**src/rtl/uart_rx_if.sv**
```systemverilog
// Serial-receive bundle for uart_rx: the rx line in, the byte, strobes and debug state out.
// UART_RX_PARITY_EN adds parity_err and widens state to 3 bits.
interface uart_rx_if;
    logic       rx;
    logic [7:0] data_out;
    logic       valid;
    logic       frame_err;
    logic       busy;
`ifdef UART_RX_PARITY_EN
    logic       parity_err;
    logic [2:0] state;
`else
    logic [1:0] state;
`endif

    modport master (
        input  rx,
        output data_out,
        output valid,
        output frame_err,
`ifdef UART_RX_PARITY_EN
        output parity_err,
`endif
        output busy,
        output state
    );

    modport slave (
        output rx,
        input  data_out,
        input  valid,
        input  frame_err,
`ifdef UART_RX_PARITY_EN
        input  parity_err,
`endif
        input  busy,
        input  state
    );
endinterface

```
**src/rtl/uart_rx.sv**
```systemverilog
// 8N1 UART receiver, oversampled by the system clock, LSB first, one-cycle valid/frame_err strobes.
// Define UART_RX_PARITY_EN for an even-parity bit after data bit 7 and a parity_err strobe.
module uart_rx #(
    parameter int unsigned FREQ = 12000000,
    parameter int unsigned BAUD = 9600,
    parameter int unsigned LIM  = FREQ / BAUD
) (
    input  logic     clk,
    input  logic     nrst,
    uart_rx_if.master bus
);

    localparam logic [15:0] LimM1  = 16'(LIM - 1);
    localparam logic [15:0] HalfM1 = 16'(LIM / 2 - 1);

`ifdef UART_RX_PARITY_EN
    typedef enum logic [2:0] {
        StIdle   = 3'b000,
        StStart  = 3'b001,
        StData   = 3'b011,
        StParity = 3'b010,
        StStop   = 3'b100
    } state_e;
`else
    typedef enum logic [1:0] {
        StIdle  = 2'b00,
        StStart = 2'b01,
        StData  = 2'b11,
        StStop  = 2'b10
    } state_e;
`endif

    state_e      state_q, state_d;
    logic [15:0] cnt_q, cnt_d;
    logic [2:0]  bit_q, bit_d;
    logic [7:0]  shift_q, shift_d;
    logic [7:0]  data_q, data_d;
    logic        valid_q, valid_d;
    logic        ferr_q, ferr_d;
    logic        rx_meta_q, rx_s_q, rx_prev_q;
    logic        fall;
    logic        mid_bit;
`ifdef UART_RX_PARITY_EN
    logic        par_q, par_d;
    logic        perr_q, perr_d;
`endif

    // Sync flops reset high so a reset never manufactures a falling edge.
    always_ff @(posedge clk) begin
        if (nrst) begin
            rx_meta_q <= 1'b1;
            rx_s_q    <= 1'b1;
            rx_prev_q <= 1'b1;
            state_q   <= StIdle;
            cnt_q     <= '0;
            bit_q     <= '0;
            shift_q   <= '0;
            data_q    <= '0;
            valid_q   <= 1'b0;
            ferr_q    <= 1'b0;
`ifdef UART_RX_PARITY_EN
            par_q     <= 1'b0;
            perr_q    <= 1'b0;
`endif
        end else begin
            rx_meta_q <= bus.rx;
            rx_s_q    <= rx_meta_q;
            rx_prev_q <= rx_s_q;
            state_q   <= state_d;
            cnt_q     <= cnt_d;
            bit_q     <= bit_d;
            shift_q   <= shift_d;
            data_q    <= data_d;
            valid_q   <= valid_d;
            ferr_q    <= ferr_d;
`ifdef UART_RX_PARITY_EN
            par_q     <= par_d;
            perr_q    <= perr_d;
`endif
        end
    end

    assign fall    = rx_prev_q & ~rx_s_q;
    assign mid_bit = (cnt_q == LimM1);

    always_comb begin
        state_d = state_q;
        cnt_d   = cnt_q + 16'd1;
        bit_d   = bit_q;
        shift_d = shift_q;
        data_d  = data_q;
        valid_d = 1'b0;
        ferr_d  = 1'b0;
`ifdef UART_RX_PARITY_EN
        par_d   = par_q;
        perr_d  = 1'b0;
`endif
        case (state_q)
            StIdle: begin
                if (fall) begin
                    state_d = StStart;
                    cnt_d   = '0;
                end
            end
            StStart: begin
                // A start bit that is high again at its midpoint was only a glitch.
                if (cnt_q == HalfM1) begin
                    cnt_d = '0;
                    if (rx_s_q) begin
                        state_d = StIdle;
                    end else begin
                        state_d = StData;
                        bit_d   = '0;
                    end
                end
            end
            StData: begin
                if (mid_bit) begin
                    shift_d = {rx_s_q, shift_q[7:1]};
                    cnt_d   = '0;
                    bit_d   = bit_q + 3'd1;
                    if (bit_q == 3'd7) begin
`ifdef UART_RX_PARITY_EN
                        state_d = StParity;
`else
                        state_d = StStop;
`endif
                    end
                end
            end
`ifdef UART_RX_PARITY_EN
            StParity: begin
                if (mid_bit) begin
                    par_d   = rx_s_q;
                    cnt_d   = '0;
                    state_d = StStop;
                end
            end
`endif
            StStop: begin
                // Leave at mid-stop so a back-to-back start edge is still caught.
                if (mid_bit) begin
                    state_d = StIdle;
                    cnt_d   = '0;
`ifdef UART_RX_PARITY_EN
                    perr_d  = ^{shift_q, par_q};
                    if (rx_s_q && !perr_d) begin
`else
                    if (rx_s_q) begin
`endif
                        valid_d = 1'b1;
                        data_d  = shift_q;
                    end
                    ferr_d = ~rx_s_q;
                end
            end
            default: begin
                state_d = StIdle;
                cnt_d   = '0;
            end
        endcase
    end

    assign bus.data_out  = data_q;
    assign bus.valid     = valid_q;
    assign bus.frame_err = ferr_q;
    assign bus.busy      = (state_q != StIdle);
    assign bus.state     = state_q;
`ifdef UART_RX_PARITY_EN
    assign bus.parity_err = perr_q;
`endif

endmodule
```
**src/flat_wrapper.sv**
```systemverilog
// flat-port wrapper written by rule: the top's interface ports become plain ports
module uart_rx_flat 
#(
    parameter int unsigned FREQ = 12000000,
    parameter int unsigned BAUD = 9600,
    parameter int unsigned LIM  = FREQ / BAUD
)
  (clk, nrst, bus_rx, bus_data_out, bus_valid, bus_frame_err, bus_busy, bus_state);
  uart_rx_if bus_i ();
  input  logic clk;
  input  logic nrst;
  input wire logic [$bits(bus_i.rx)-1:0] bus_rx;
  output wire logic [$bits(bus_i.data_out)-1:0] bus_data_out;
  output wire logic [$bits(bus_i.valid)-1:0] bus_valid;
  output wire logic [$bits(bus_i.frame_err)-1:0] bus_frame_err;
  output wire logic [$bits(bus_i.busy)-1:0] bus_busy;
  output wire logic [$bits(bus_i.state)-1:0] bus_state;
  assign bus_i.rx = bus_rx;
  assign bus_data_out = bus_i.data_out;
  assign bus_valid = bus_i.valid;
  assign bus_frame_err = bus_i.frame_err;
  assign bus_busy = bus_i.busy;
  assign bus_state = bus_i.state;
  uart_rx #(.FREQ(FREQ), .BAUD(BAUD), .LIM(LIM)) u_core (.clk(clk), .nrst(nrst), .bus(bus_i));
endmodule
```
**config.mk**
```make
export PLATFORM = asap7
export DESIGN_NAME = uart_rx_flat
export DESIGN_NICKNAME = d
export VERILOG_FILES = /design/src/rtl/uart_rx_if.sv /design/src/rtl/uart_rx.sv /design/src/flat_wrapper.sv
export SDC_FILE = /design/constraint.sdc
export NUM_CORES = 1
export LEC_CHECK = 0
export ABC_AREA = 1
export BUFFER_PORTS_ARGS = -buffer_cell BUFx3_ASAP7_75t_R
export CORE_ASPECT_RATIO = 1.2
export CORE_UTILIZATION = 30
export CORNER = BC
export CTS_BUF_LIST = BUFx2_ASAP7_75t_R
export CTS_CLUSTER_DIAMETER = 50
export DETAILED_ROUTE_END_ITERATION = 12
export HOLD_SLACK_MARGIN = 6.0
export PLACE_DENSITY_LB_ADDON = 0.05
export SETUP_SLACK_MARGIN = 50.0
export SYNTH_ARGS = -nofsm -noshare
export SYNTH_HDL_FRONTEND = slang
export SYNTH_SLANG_ARGS = --single-unit
```
**constraint.sdc**
```tcl
# times in ps, capacitances in fF
create_clock -name clk -period 235 [get_ports clk]
set_input_delay 47 -clock clk [delete_from_list [all_inputs] [get_ports clk]]
set_output_delay 47 -clock clk [all_outputs]
set_load 1 [all_outputs]
```
* Word level (Yosys, flattened, before mapping)
Index checks and enable logic that the tools add are counted.
Widths: inputs -> output; s select.
** Storage, ports and cells
- Register bits after elaboration :: 42
- Output and inout bits :: 13
- Word-level logic and storage cells :: 53
** Operators by class
- Add/subtract/negate cells :: 2
- Eq/ne operators :: 12
- Muxes and demuxes :: 16
- Bitwise operators :: 4
- Reduce and logical (&&, ||, !) cells :: 9
** Operators with widths (count)
- $mux 16 :: 3
- $pmux 16 s3 :: 1
- $add 16x1->16 const B :: 1
- $eq 16x10->1 const B :: 1
- $eq 16x11->1 const B :: 1
- $mux 2 :: 6
- $ne 2x1->1 const B :: 5
- $mux 3 :: 3
- $pmux 2 s4 :: 1
- $pmux 3 s2 :: 1
- $reduce_and 5->1 :: 1
- $eq 2x2->1 const B :: 2
- $reduce_and 4->1 :: 1
- $reduce_bool 2->1 :: 2
- $add 3x1->3 const B :: 1
- $eq 3x3->1 const B :: 1
- $not 1->1 :: 3
- $reduce_and 3->1 :: 1
- $reduce_or 3->1 :: 1
- $eq 2x1->1 const B :: 1
- $logic_not 2->1 :: 1
- $ne 2x2->1 const B :: 1
- $reduce_and 2->1 :: 1
- $reduce_or 2->1 :: 1
- 2 further kinds :: 2

* Logic depth before layout (Yosys ltp)
Gate-level depths: netlist of the first run.
- Depth after elaboration :: 4
- Gate-level depth with buffers :: 10
- Gate-level depth less buffers :: 9

* Worst setup path before layout of the first run
No wires, ideal clock.
- Path type :: register -> register
- From :: register u_core.cnt_q[1]
- To :: register u_core.cnt_q[0]
- Arrival :: 178.0 ps
- Data required time :: 219.7 ps
- Slack :: 41.8 ps
- Stages on the path, launching flop included :: 11
- Path buffers :: 2
- Cells stage by stage :: DFFHQNx1 -> INVx2 -> NOR2x1 -> NAND2x2 -> NOR2x2 -> NAND2x2 -> OAI21x1 -> AO21x1 -> BUFx6f -> BUFx12f -> NOR2x2
** On the way
- Cells in the longest elaborated chain, start to end :: 3
- Elaborated cells between the ends (all ways) :: 5
- Classes of those cells :: 2 x eq/ne; 3 x mux
** RTL lines
- start, declared :: line uart_rx.sv:34 : logic [15:0] cnt_q, cnt_d;
- start signal, assigned :: line uart_rx.sv:70 : cnt_q <= cnt_d;
- $eq 16x10->1 / $eq 16x11->1 (equally long branches) :: line uart_rx.sv:107, uart_rx.sv:84
- $mux 16, on equally long branches :: line uart_rx.sv:107, uart_rx.sv:118, uart_rx.sv:142
- $pmux 16 s3 * :: line uart_rx.sv:98 : case (state_q)
Mark *: on every way between the ends. The rest lies on a longest branch, timed or not.
A chain may end at the register's enable or synchronous reset.

* Worst setup path in the final report of the first run
- From :: register u_core.cnt_q[4]
- To :: register u_core.cnt_q[1]
The elaborated chain is that of the path after synthesis.

==> metrics.md, run 1 <==
| Metric | Value |
|---|---|
| Core ar. | 115 um^2 |
| Crit Path Class | reg2reg |
| Setup Skew | 4.40 ps |
| Synth cell types | 25 |
| CP arrival | 216 ps |
| Power density cells | 12700 nW/um^2 |
| Place WS | 34.1 ps |
| Number of fill cells | 603 |
| DRT Pass-1 Iters | 2 |
| Top delay family on crit path | simple AND/OR/NAND/NOR gates |
| Fraction of layout cells with a size suffix above 1 | 42.9% |
| Vias per std cell | 5.03 |
| CP max FO | 8 |
| Peak supply drop | 3.21 mV |
| Vias in the first global route | 2101 |
| Worst Path Required | 268 ps |
| CP max stage cell | DFFHQNx2 |
| Fin worst setup slack | 52.7 ps |
| Max-slew violations | 0 |
| Hold Path Class | in2reg |
| Final setup vio count | 0 |
| Final #Nets | 338 |
| Leakage power | 29.4 nW |
| Total track usage | 4.80% |
| Max H-tree Level | 2 |
| Initial drt markers | 29 |
| Fin crit share | 77.6% |
| FP Rows | 43 |
| Slowest Stage Delay on Critical Path | 53 ps |
| Synth Register Bits | 42 |
| Crit-path cells | AND2x4, NAND2x2, NOR2x2, NAND2x2, OAI21x1, AO21x2, BUFx6f, NOR2x1 |
| Hpwl dp | 417 um |
| CTS max path bufs | 2 |
| Initial Utilization | 31.0% |
| Global route overflow | 0 |
| Clk root buf | BUFx2 |
| WL/cell | 1.40 um |
| Worst-Skew Late Latency | 44 ps |
| Synthesized area per cell | 0.124 um^2 |
| # clock sinks | 42 |
| RSZ-0062 raised after global routing | yes |
| Chip width | 11.9 um |
| Yosys warnings | 1 |
| Height of the die | 13.9 um |
| Synth-to-layout area growth | 20.8% |
| Setup crit end kind | flop |
| TNS Setup | 0 ps |
| First-pass GRT wire length | 992 um |
| Worst slew pin tran | 57.2 ps |
| CP Buf/Inv Count | 1 |
| Final Wtd Congestion | 0.502 |
| Vias | 2122 |
| Setup crit start kind | flop |
| IO Pins | 16 |
| Syn nets | 291 |
| Max Fclk | 5.48 GHz |
| Reg clk slew, reported paths | 33 ps |
| CTS tree | done |
| Syn Inst Count | 288 |
| Outcome | completed |
| Min Tclk post-route | 182 ps |
| Sequential element share of the synthesized area | 34.4% |
| Fin. Hold Viols | 0 |
| Largest net degree at the start of global routing | 21 |
| Slew headroom | 82.1% |
| Drc violations | 0 |
| Port Buffers | 15 |
| Final wirelength | 590 um |
| Hold buffers post-CTS | 0 |
| Total die area | 166 um^2 |
| Ant diodes | 0 |
| CTS buffer count | 5 |
| Most common cell on crit path | NAND2x2 |
| Max Cap Violations | 0 |
| Syn Std Cell Area | 35.6 um^2 |
| Final ANT Viol Nets | 0 |
==> where the power goes <==
group	switching [mW]	internal (mW)
Sequential	0.00647	0.278
Clock	0.106	0.0396
Combinational	0.0670	0.0486
==> metal layers <==
metal	track usage [%]	vias to the layer above	wire length (um)
M1	-	958	-
M2	10.1	1112	242
M3	10.1	39	310
M4	1.46	13	24
M5	1.55	0	13
M6	0	0	0
M7	0	-	0
==> layout by cell type (no fill, tap or decap) <==
| master | count |
|---|---|
| AO21x1 | 5 |
| DFFHQNx2 | 11 |
| INVx3 | 1 |
| NOR2x2 | 19 |
| BUFx6f | 1 |
| AND3x2 | 1 |
| OR4x2 | 1 |
| NOR2x1 | 41 |
| BUFx12f | 1 |
| BUFx3 | 48 |
| NOR3x1 | 1 |
| XNOR2x2 | 5 |
| CKINVDCx5p33 | 1 |
| XOR2x2 | 7 |
| DFFHQNx1 | 31 |
| AO21x2 | 1 |
| NAND2x1 | 31 |
| OAI21x1 | 20 |
| OR2x2 | 1 |
| NAND2x2 | 6 |
| INVx4 | 2 |
| INVx1 | 44 |
| AOI21x1 | 7 |
| OA21x2 | 9 |
| AND2x2 | 20 |
| AND3x1 | 6 |
| BUFx2 | 5 |
| NAND3x1 | 6 |
| AND2x4 | 2 |
| INVx2 | 2 |
==> flip-flops by register name, indices dropped and copies added (netlist names) <==
name                  count
u_core.cnt_q             16
u_core.bus.data_out       8
u_core.shift_q            8
u_core.bit_q              3
u_core.bus.state          2
u_core.bus.frame_err      1
u_core.bus.valid          1
u_core.rx_meta_q          1
u_core.rx_prev_q          1
u_core.rx_s_q             1
==> Yosys cell counts <==
library cell | instances | area, um^2
OA21x2 | 9 | 0.919
BUFx2 | 4 | 0.292
INVx2 | 2 | 0.117
NAND2x1 | 32 | 2.80
NOR2x1 | 45 | 3.94
NOR3x1 | 1 | 0.160
DFFHQNx1 | 42 | 12.2
AND2x2 | 22 | 1.92
XNOR2x2 | 5 | 0.802
NAND2x2 | 4 | 0.583
OAI21x1 | 20 | 2.33
AO21x1 | 6 | 0.525
OR4x1 | 1 | 0.102
AOI21x1 | 7 | 0.816
NAND3x1 | 6 | 0.962
BUFx6f | 4 | 0.583
NOR2x2 | 15 | 2.19
OR2x2 | 1 | 0.0875
BUFx4f | 1 | 0.117
INVx3 | 1 | 0.0729
XOR2x2 | 7 | 1.12
BUFx12f | 1 | 0.262
AND3x1 | 7 | 0.612
BUFx3 | 1 | 0.0875
INVx1 | 44 | 1.92
==> final cells by class <==
cell class | count | area, um^2 | share of cell area, %
clock buffers | 5 | 0.365 | 0.848
clock inverters | 3 | 0.496 | 1.15
inverters | 47 | 2.11 | 4.92
multi-input cells | 189 | 20.5 | 47.6
flip-flops and latches | 42 | 12.4 | 28.9
well taps | 86 | 2.51 | 5.84
repair buffers | 50 | 4.61 | 10.7
==> through the flow <==
stage               hold WS [ps]  cells  area (um^2)  util, %  total power, mW
finish                      13.3    422         43.0     37.5            0.546
global route                9.81    422         43.0     37.5            0.564
CTS                         11.5    415         41.9     36.5            0.545
detailed placement          31.6    381         38.5     33.5            0.387
global placement            32.3    381         38.5     33.5            0.387
floorplan                   30.4    288         35.7        -            0.382
==> final timing paths <==
| check | slack, ps | end | cells past startpoint | start |
|---|---|---|---|---|
| max | 53 | u_core.cnt_q[1]$_SDFF_PP0_ | 8 | u_core.cnt_q[4]$_SDFF_PP0_ |
| min | 13 | u_core.bit_q[1]$_SDFFE_PP0P_ | 2 | nrst |
| max reg2reg | 53 | u_core.cnt_q[1]$_SDFF_PP0_ | 8 | u_core.cnt_q[4]$_SDFF_PP0_ |
| min reg2reg | 33 | u_core.rx_s_q$_SDFF_PP1_ | 1 | u_core.rx_meta_q$_SDFF_PP1_ |
==> kinds of logic after synthesis <==
kind of cell              count (synthesis)  synth area share (%)
and+or+nand+nor                         134                  37.5
buffers and inverters                    58                  9.71
AOI/OAI and AO/OA                        42                  12.9
DFF                                      42                  34.4
xor gates and xnor gates                 12                  5.41
==> what timing repair did <==
action	in CTS	in global routing
gates cloned	2	0
gates resized for setup	13	10
pin swaps	3	6
setup buffers	24	7
setup endpoints to repair	36	39
==> worst register-to-register path, stage delays in order (launching register included) <==
cell and delay (ps):
DFFHQNx2 53, AND2x4 19, NAND2x2 8, NOR2x2 13
NAND2x2 15, OAI21x1 9, AO21x2 25, BUFx6f 22
NOR2x1 10
(Power assumes the default switching activity.)
==> run 2, diff against run 1 <==
==> constraint.sdc (replaced) <==
# times in ps, capacitances in fF
create_clock -name clk -period 180 [get_ports clk]
set_input_delay 36 -clock clk [delete_from_list [all_inputs] [get_ports clk]]
set_output_delay 36 -clock clk [all_outputs]
set_load 1 [all_outputs]
==> metrics.md, run 2 (synthesis gave the netlist of run 1 again) <==
| Metric | Value |
|---|---|
| Outcome | completed |
| Hpwl dp | 464 um |
| RSZ-0062 raised after global routing | yes |
| Most common cell after layout, fill and taps aside | BUFx3 |
| Reg clk slew, reported paths | 30 ps |
| Max Cap Violations | 0 |
| Vias | 2200 |
| Initial Utilization | 31.0% |
| Final ANT Viol Nets | 0 |
| Vias in the first global route | 2208 |
| WL/cell | 1.37 um |
| Critical R2R Capture | u_core.cnt_q[15]$_SDFF_PP0_ |
| Core ar. | 115 um^2 |
| Total die area | 166 um^2 |
| IO Pins | 16 |
| Hold Worst Slack | 15.8 ps |
| Worst slew pin tran | 55.7 ps |
| Final #Nets | 360 |
| Synth-to-layout area growth | 27.5% |
| # clock sinks | 42 |
| CP max stage cell | DFFHQNx2 |
| Final wirelength | 608 um |
| CP arrival | 211 ps |
| Placed Cells | 417 |
| CTS tree | done |
| Chip width | 11.9 um |
| CTS max path bufs | 2 |
| Fraction of layout cells with a size suffix above 1 | 45.3% |
| Layout Cells excl Fill | 444 |
| Worst r2r src | u_core.cnt_q[1]$_SDFF_PP0_ |
| Setup crit end kind | flop |
| Post-route cell area | 45.4 um^2 |
| Final Total Pwr | 0.705 mW |
| Leakage power | 33.1 nW |
| Area post-placement | 41.9 um^2 |
| Worst setup path start | u_core.cnt_q[1]$_SDFF_PP0_ |
| Largest register FFs | 16 |
| Total track usage | 4.92% |
| Vias per std cell | 4.95 |
| Fin worst setup slack | 1.88 ps |
| Place WS | -4.25 ps |
| Setup Skew | 4.62 ps |
| Port Buffers | 15 |
| Clk root buf | BUFx2 |
| Worst-case reg-to-reg path depth | 9 |
| CP Capture Point | u_core.cnt_q[15]$_SDFF_PP0_ |
| FP Rows | 43 |
| DRT Pass-1 Iters | 2 |
| Slowest Stage Delay on Critical Path | 48 ps |
| TNS Setup | 0 ps |
| CTS buffer count | 5 |
| Fin. Hold Viols | 0 |
| R2r setup slk | 2 ps |
| Hold Path Class | in2reg |
| Min Tclk post-route | 178 ps |
| Final setup vio count | 0 |
| Power density cells | 15500 nW/um^2 |
| Final Wtd Congestion | 0.495 |
| Global route overflow | 0 |
| Most frequent cells in the layout | BUFx3 (57), NOR2x1 (43), INVx1 (42) |
| CP max FO | 7 |
| Largest net degree at the start of global routing | 21 |
| Largest Register | u_core.cnt_q |
| Final Core Density | 39.5% |
| Max H-tree Level | 2 |
| Fin crit share | 99.0% |
| Slew headroom | 82.6% |
| Height of the die | 13.9 um |
| Crit Path Class | reg2reg |
| Worst-Skew Late Latency | 41 ps |
| Drc violations | 0 |
| Initial drt markers | 10 |
| Crit-path cells | INVx2, NOR2x1, NAND2x2, NOR2x2, NAND2x2, OAI21x1, AO21x2, BUFx6f, NOR2x1 |
| Setup crit start kind | flop |
| Ant diodes | 0 |
| Max-slew violations | 0 |
| Peak supply drop | 3.99 mV |
| Max Fclk | 5.61 GHz |
| First-pass GRT wire length | 1.02 mm |
| Worst Path Required | 212 ps |
==> run 2: cell count changes in the layout (fill, tap and decap cells not counted), sizes merged <==
| cell | previous run | this run |
|---|---|---|
| BUF | 55 | 76 |
| CKINVDC | 1 | 0 |
| INV | 49 | 50 |
| NAND2 | 37 | 36 |
| NOR2 | 60 | 62 |
==> run 2: worst min-delay path by stage <==
stage | startpoint | end | slack [ps] | depth (start not counted)
after floorplan | u_core.rx_meta_q$_SDFF_PP1_ | u_core.rx_s_q$_SDFF_PP1_ | 30 | 1
after global placement | u_core.rx_meta_q$_SDFF_PP1_ | u_core.rx_s_q$_SDFF_PP1_ | 32 | 1
after detailed placement | u_core.rx_meta_q$_SDFF_PP1_ | u_core.rx_s_q$_SDFF_PP1_ | 32 | 1
after CTS | nrst | u_core.bit_q[1]$_SDFFE_PP0P_ | 15 | 3
after global routing | nrst | u_core.bit_q[1]$_SDFFE_PP0P_ | 12 | 3
final | nrst | u_core.bit_q[1]$_SDFFE_PP0P_ | 16 | 3
==> run 2: metal layers <==
layer	routed length, um	up-vias	global-route usage (%)
M1	-	1002	-
M2	243	1155	10.1
M3	327	31	10.7
M5	13	0	1.55
M6	0	0	0
M7	0	-	0
M4	24	12	1.36
==> run 2: what timing repair did <==
| item | 4_1_cts | 5_1_grt |
|---|---|---|
| gates cloned | 2 | 1 |
| endpoints found under the setup margin | 52 | 52 |
| hold buffers | 2 | 0 |
| resized for setup | 19 | 7 |
| pin swaps | 18 | 20 |
| endpoints found under the hold margin | 6 | 0 |
| setup buffers | 12 | 2 |
==> run 2: power breakdown <==
group | leakage, nW | internal (mW) | switching [mW]
registers | 7.00 | 0.362 | 0.00729
logic | 25.8 | 0.0751 | 0.0930
clock network | 0.332 | 0.0448 | 0.123
==> run 2: area by class of cell <==
class                           count  area (um^2)
Multi-Input combinational cell    190         21.0
Clock buffer                        5        0.365
Sequential cell                    42         12.3
Clock inverter                      3        0.190
Tap cell                           86         2.51
Fill cell                         641         69.4
Inverter                           47         2.16
Timing Repair Buffer               71         6.88
==> run 2: critical path: cells and delay by family (launching register included) <==
| kind | cells | cell delay [ps] |
|---|---|---|
| flip-flops | 1 | 48 |
| buffers and inverters | 2 | 28 |
| AO/OA/AOI/OAI | 2 | 31 |
| AND/OR/NAND/NOR | 5 | 57 |
==> run 3, diff against run 2 <==
--- a/config.mk
+++ b/config.mk
@@ -8,7 +8,8 @@
 export ABC_AREA = 1
 export BUFFER_PORTS_ARGS = -buffer_cell BUFx3_ASAP7_75t_R
 export CORE_ASPECT_RATIO = 1.2
-export CORE_UTILIZATION = 30
+export CORE_MARGIN = 3
+export CORE_UTILIZATION = 50
 export CORNER = BC
 export CTS_BUF_LIST = BUFx2_ASAP7_75t_R
 export CTS_CLUSTER_DIAMETER = 50
==> metrics.md, run 3 (synthesis gave the netlist of run 1 again) <==
| Metric | Value |
|---|---|
| Clk root buf | BUFx2 |
| Initial Utilization | 52.1% |
| FP Rows | 33 |
| Largest net degree at the start of global routing | 21 |
| Slew headroom | 82.8% |
| CTS max path bufs | 2 |
| Most frequent cells in the layout | BUFx3 (57), INVx1 (43), NOR2x1 (41) |
| Fin. Hold Viols | 0 |
| DRT Pass-1 Iters | 2 |
| Chip width | 13.7 um |
| WL/cell | 1.36 um |
| Final #Nets | 363 |
| Drc violations | 0 |
| Wl on M2 | 246 um |
| Reg clk slew, reported paths | 28 ps |
| Min Tclk post-route | 176 ps |
| Power density cells | 16000 nW/um^2 |
| CP max FO | 7 |
| TNS Setup | 0 ps |
| Initial drt markers | 27 |
| Hold Worst Slack | 13.9 ps |
| Vias per std cell | 5.20 |
| RSZ-0062 raised after global routing | yes |
| Vias | 2222 |
| Final ANT Viol Nets | 0 |
| Area post-placement | 41.5 um^2 |
| Final Wtd Congestion | 0.539 |
| CP Buf/Inv Count | 2 |
| Fin crit share | 97.8% |
| Slowest Stage Delay on Critical Path | 48 ps |
| Worst-Skew Late Latency | 41 ps |
| Total die area | 209 um^2 |
| Grt M3 use | 7.91% |
| Leakage power | 33.0 nW |
| Crit path depth | 9 |
| Final setup vio count | 0 |
| Fraction of layout cells with a size suffix above 1 | 46.0% |
| Total track usage | 3.60% |
| Max H-tree Level | 2 |
| Crit Path Class | reg2reg |
| Fin worst setup slack | 3.92 ps |
| Most common cell after layout, fill and taps aside | BUFx3 |
| Global route overflow | 0 |
| Outcome | completed |
| Worst hold path depth | 3 |
| M2 GRT Util | 7.55% |
| First-pass GRT wire length | 1.00 mm |
| Worst slew pin tran | 54.9 ps |
| Setup crit start kind | flop |
| Max Cap Violations | 0 |
| Setup crit end kind | flop |
| Placed Cells | 398 |
| Synth-to-layout area growth | 26.8% |
| Setup Skew | 4.21 ps |
| Largest register FFs | 16 |
| Max Fclk | 5.68 GHz |
| Post-route cell area | 45.1 um^2 |
| CP max stage cell | DFFHQNx2 |
| Core ar. | 68.3 um^2 |
| Largest Register | u_core.cnt_q |
| Port Buffers | 15 |
| Hold Path Class | in2reg |
| CP arrival | 209 ps |
| Ant diodes | 0 |
| Max-slew violations | 0 |
| Place WS | -4.17 ps |
| Peak supply drop | 4.13 mV |
| Final wirelength | 581 um |
| CTS tree | done |
| Vias in the first global route | 2253 |
| Height of the die | 15.2 um |
| DR WL M3 | 310 um |
| CTS buffer count | 5 |
| Crit-path cells | INVx2, NOR2x1, NAND2x2, NOR2x2, NAND2x2, OAI21x1, AO21x2, BUFx6f, NOR2x1 |
| Worst-case reg-to-reg path depth | 9 |
| GRT busiest layer | M3 |
| Hpwl dp | 441 um |
| M4 WL | 16 um |
| IO Pins | 16 |
| # clock sinks | 42 |
| Final Total Pwr | 0.722 mW |
| Worst Path Required | 213 ps |
| GR Util M4 | 1.07% |
| Final Core Density | 66.0% |
| Layout Cells excl Fill | 427 |
| Top delay family on crit path | simple AND/OR/NAND/NOR gates |
[run 3: cell count changes in the layout (fill, tap and decap cells not counted), sizes merged]
cell	previous run	this run
INV	50	49
NAND2	36	37
BUF	76	79
[run 3: repair_timing]
| item | 4_1_cts | 5_1_grt |
|---|---|---|
| pin swaps | 30 | 8 |
| gates cloned | 4 | 0 |
| setup buffers | 11 | 3 |
| resized for setup | 20 | 2 |
| hold endpoints to repair | 5 | 0 |
| hold buffers | 3 | 0 |
| setup endpoints to repair | 52 | 52 |
[run 3: worst min-delay path: cells and delay by family]
family	cells	cell delay [ps]
buffers and inverters	2	23
AND/OR/NAND/NOR	1	8
[run 3: power breakdown]
group,total [mW],switching (mW),internal (mW)
combinational,0.179,0.0951,0.0835
sequential,0.370,0.00774,0.362
clock,0.174,0.122,0.0517
[run 3: area by class of cell]
class	instances	area (um^2)
Clock inverter	2	0.160
Clock buffer	6	0.437
Timing Repair Buffer	73	7.07
Fill cell	411	23.2
Multi-Input combinational cell	191	21.1
Inverter	47	2.14
Tap cell	66	1.92
Sequential cell	42	12.3
[run 3: metal layers]
layer / vias to the layer above / part of all wire [%]
M1: 1009 / -
M2: 1165 / 42
M3: 37 / 53
M4: 11 / 2.8
M5: 0 / 1.4
M6: 0 / 0
M7: - / 0
[run 3: final timing paths]
check                         startpoint                          end  slack, ps
max           u_core.cnt_q[1]$_SDFF_PP0_  u_core.cnt_q[14]$_SDFF_PP0_          4
min                                 nrst  u_core.bus.valid$_SDFF_PP0_         14
max reg2reg   u_core.cnt_q[1]$_SDFF_PP0_  u_core.cnt_q[14]$_SDFF_PP0_          4
min reg2reg  u_core.rx_meta_q$_SDFF_PP1_     u_core.rx_s_q$_SDFF_PP1_         32
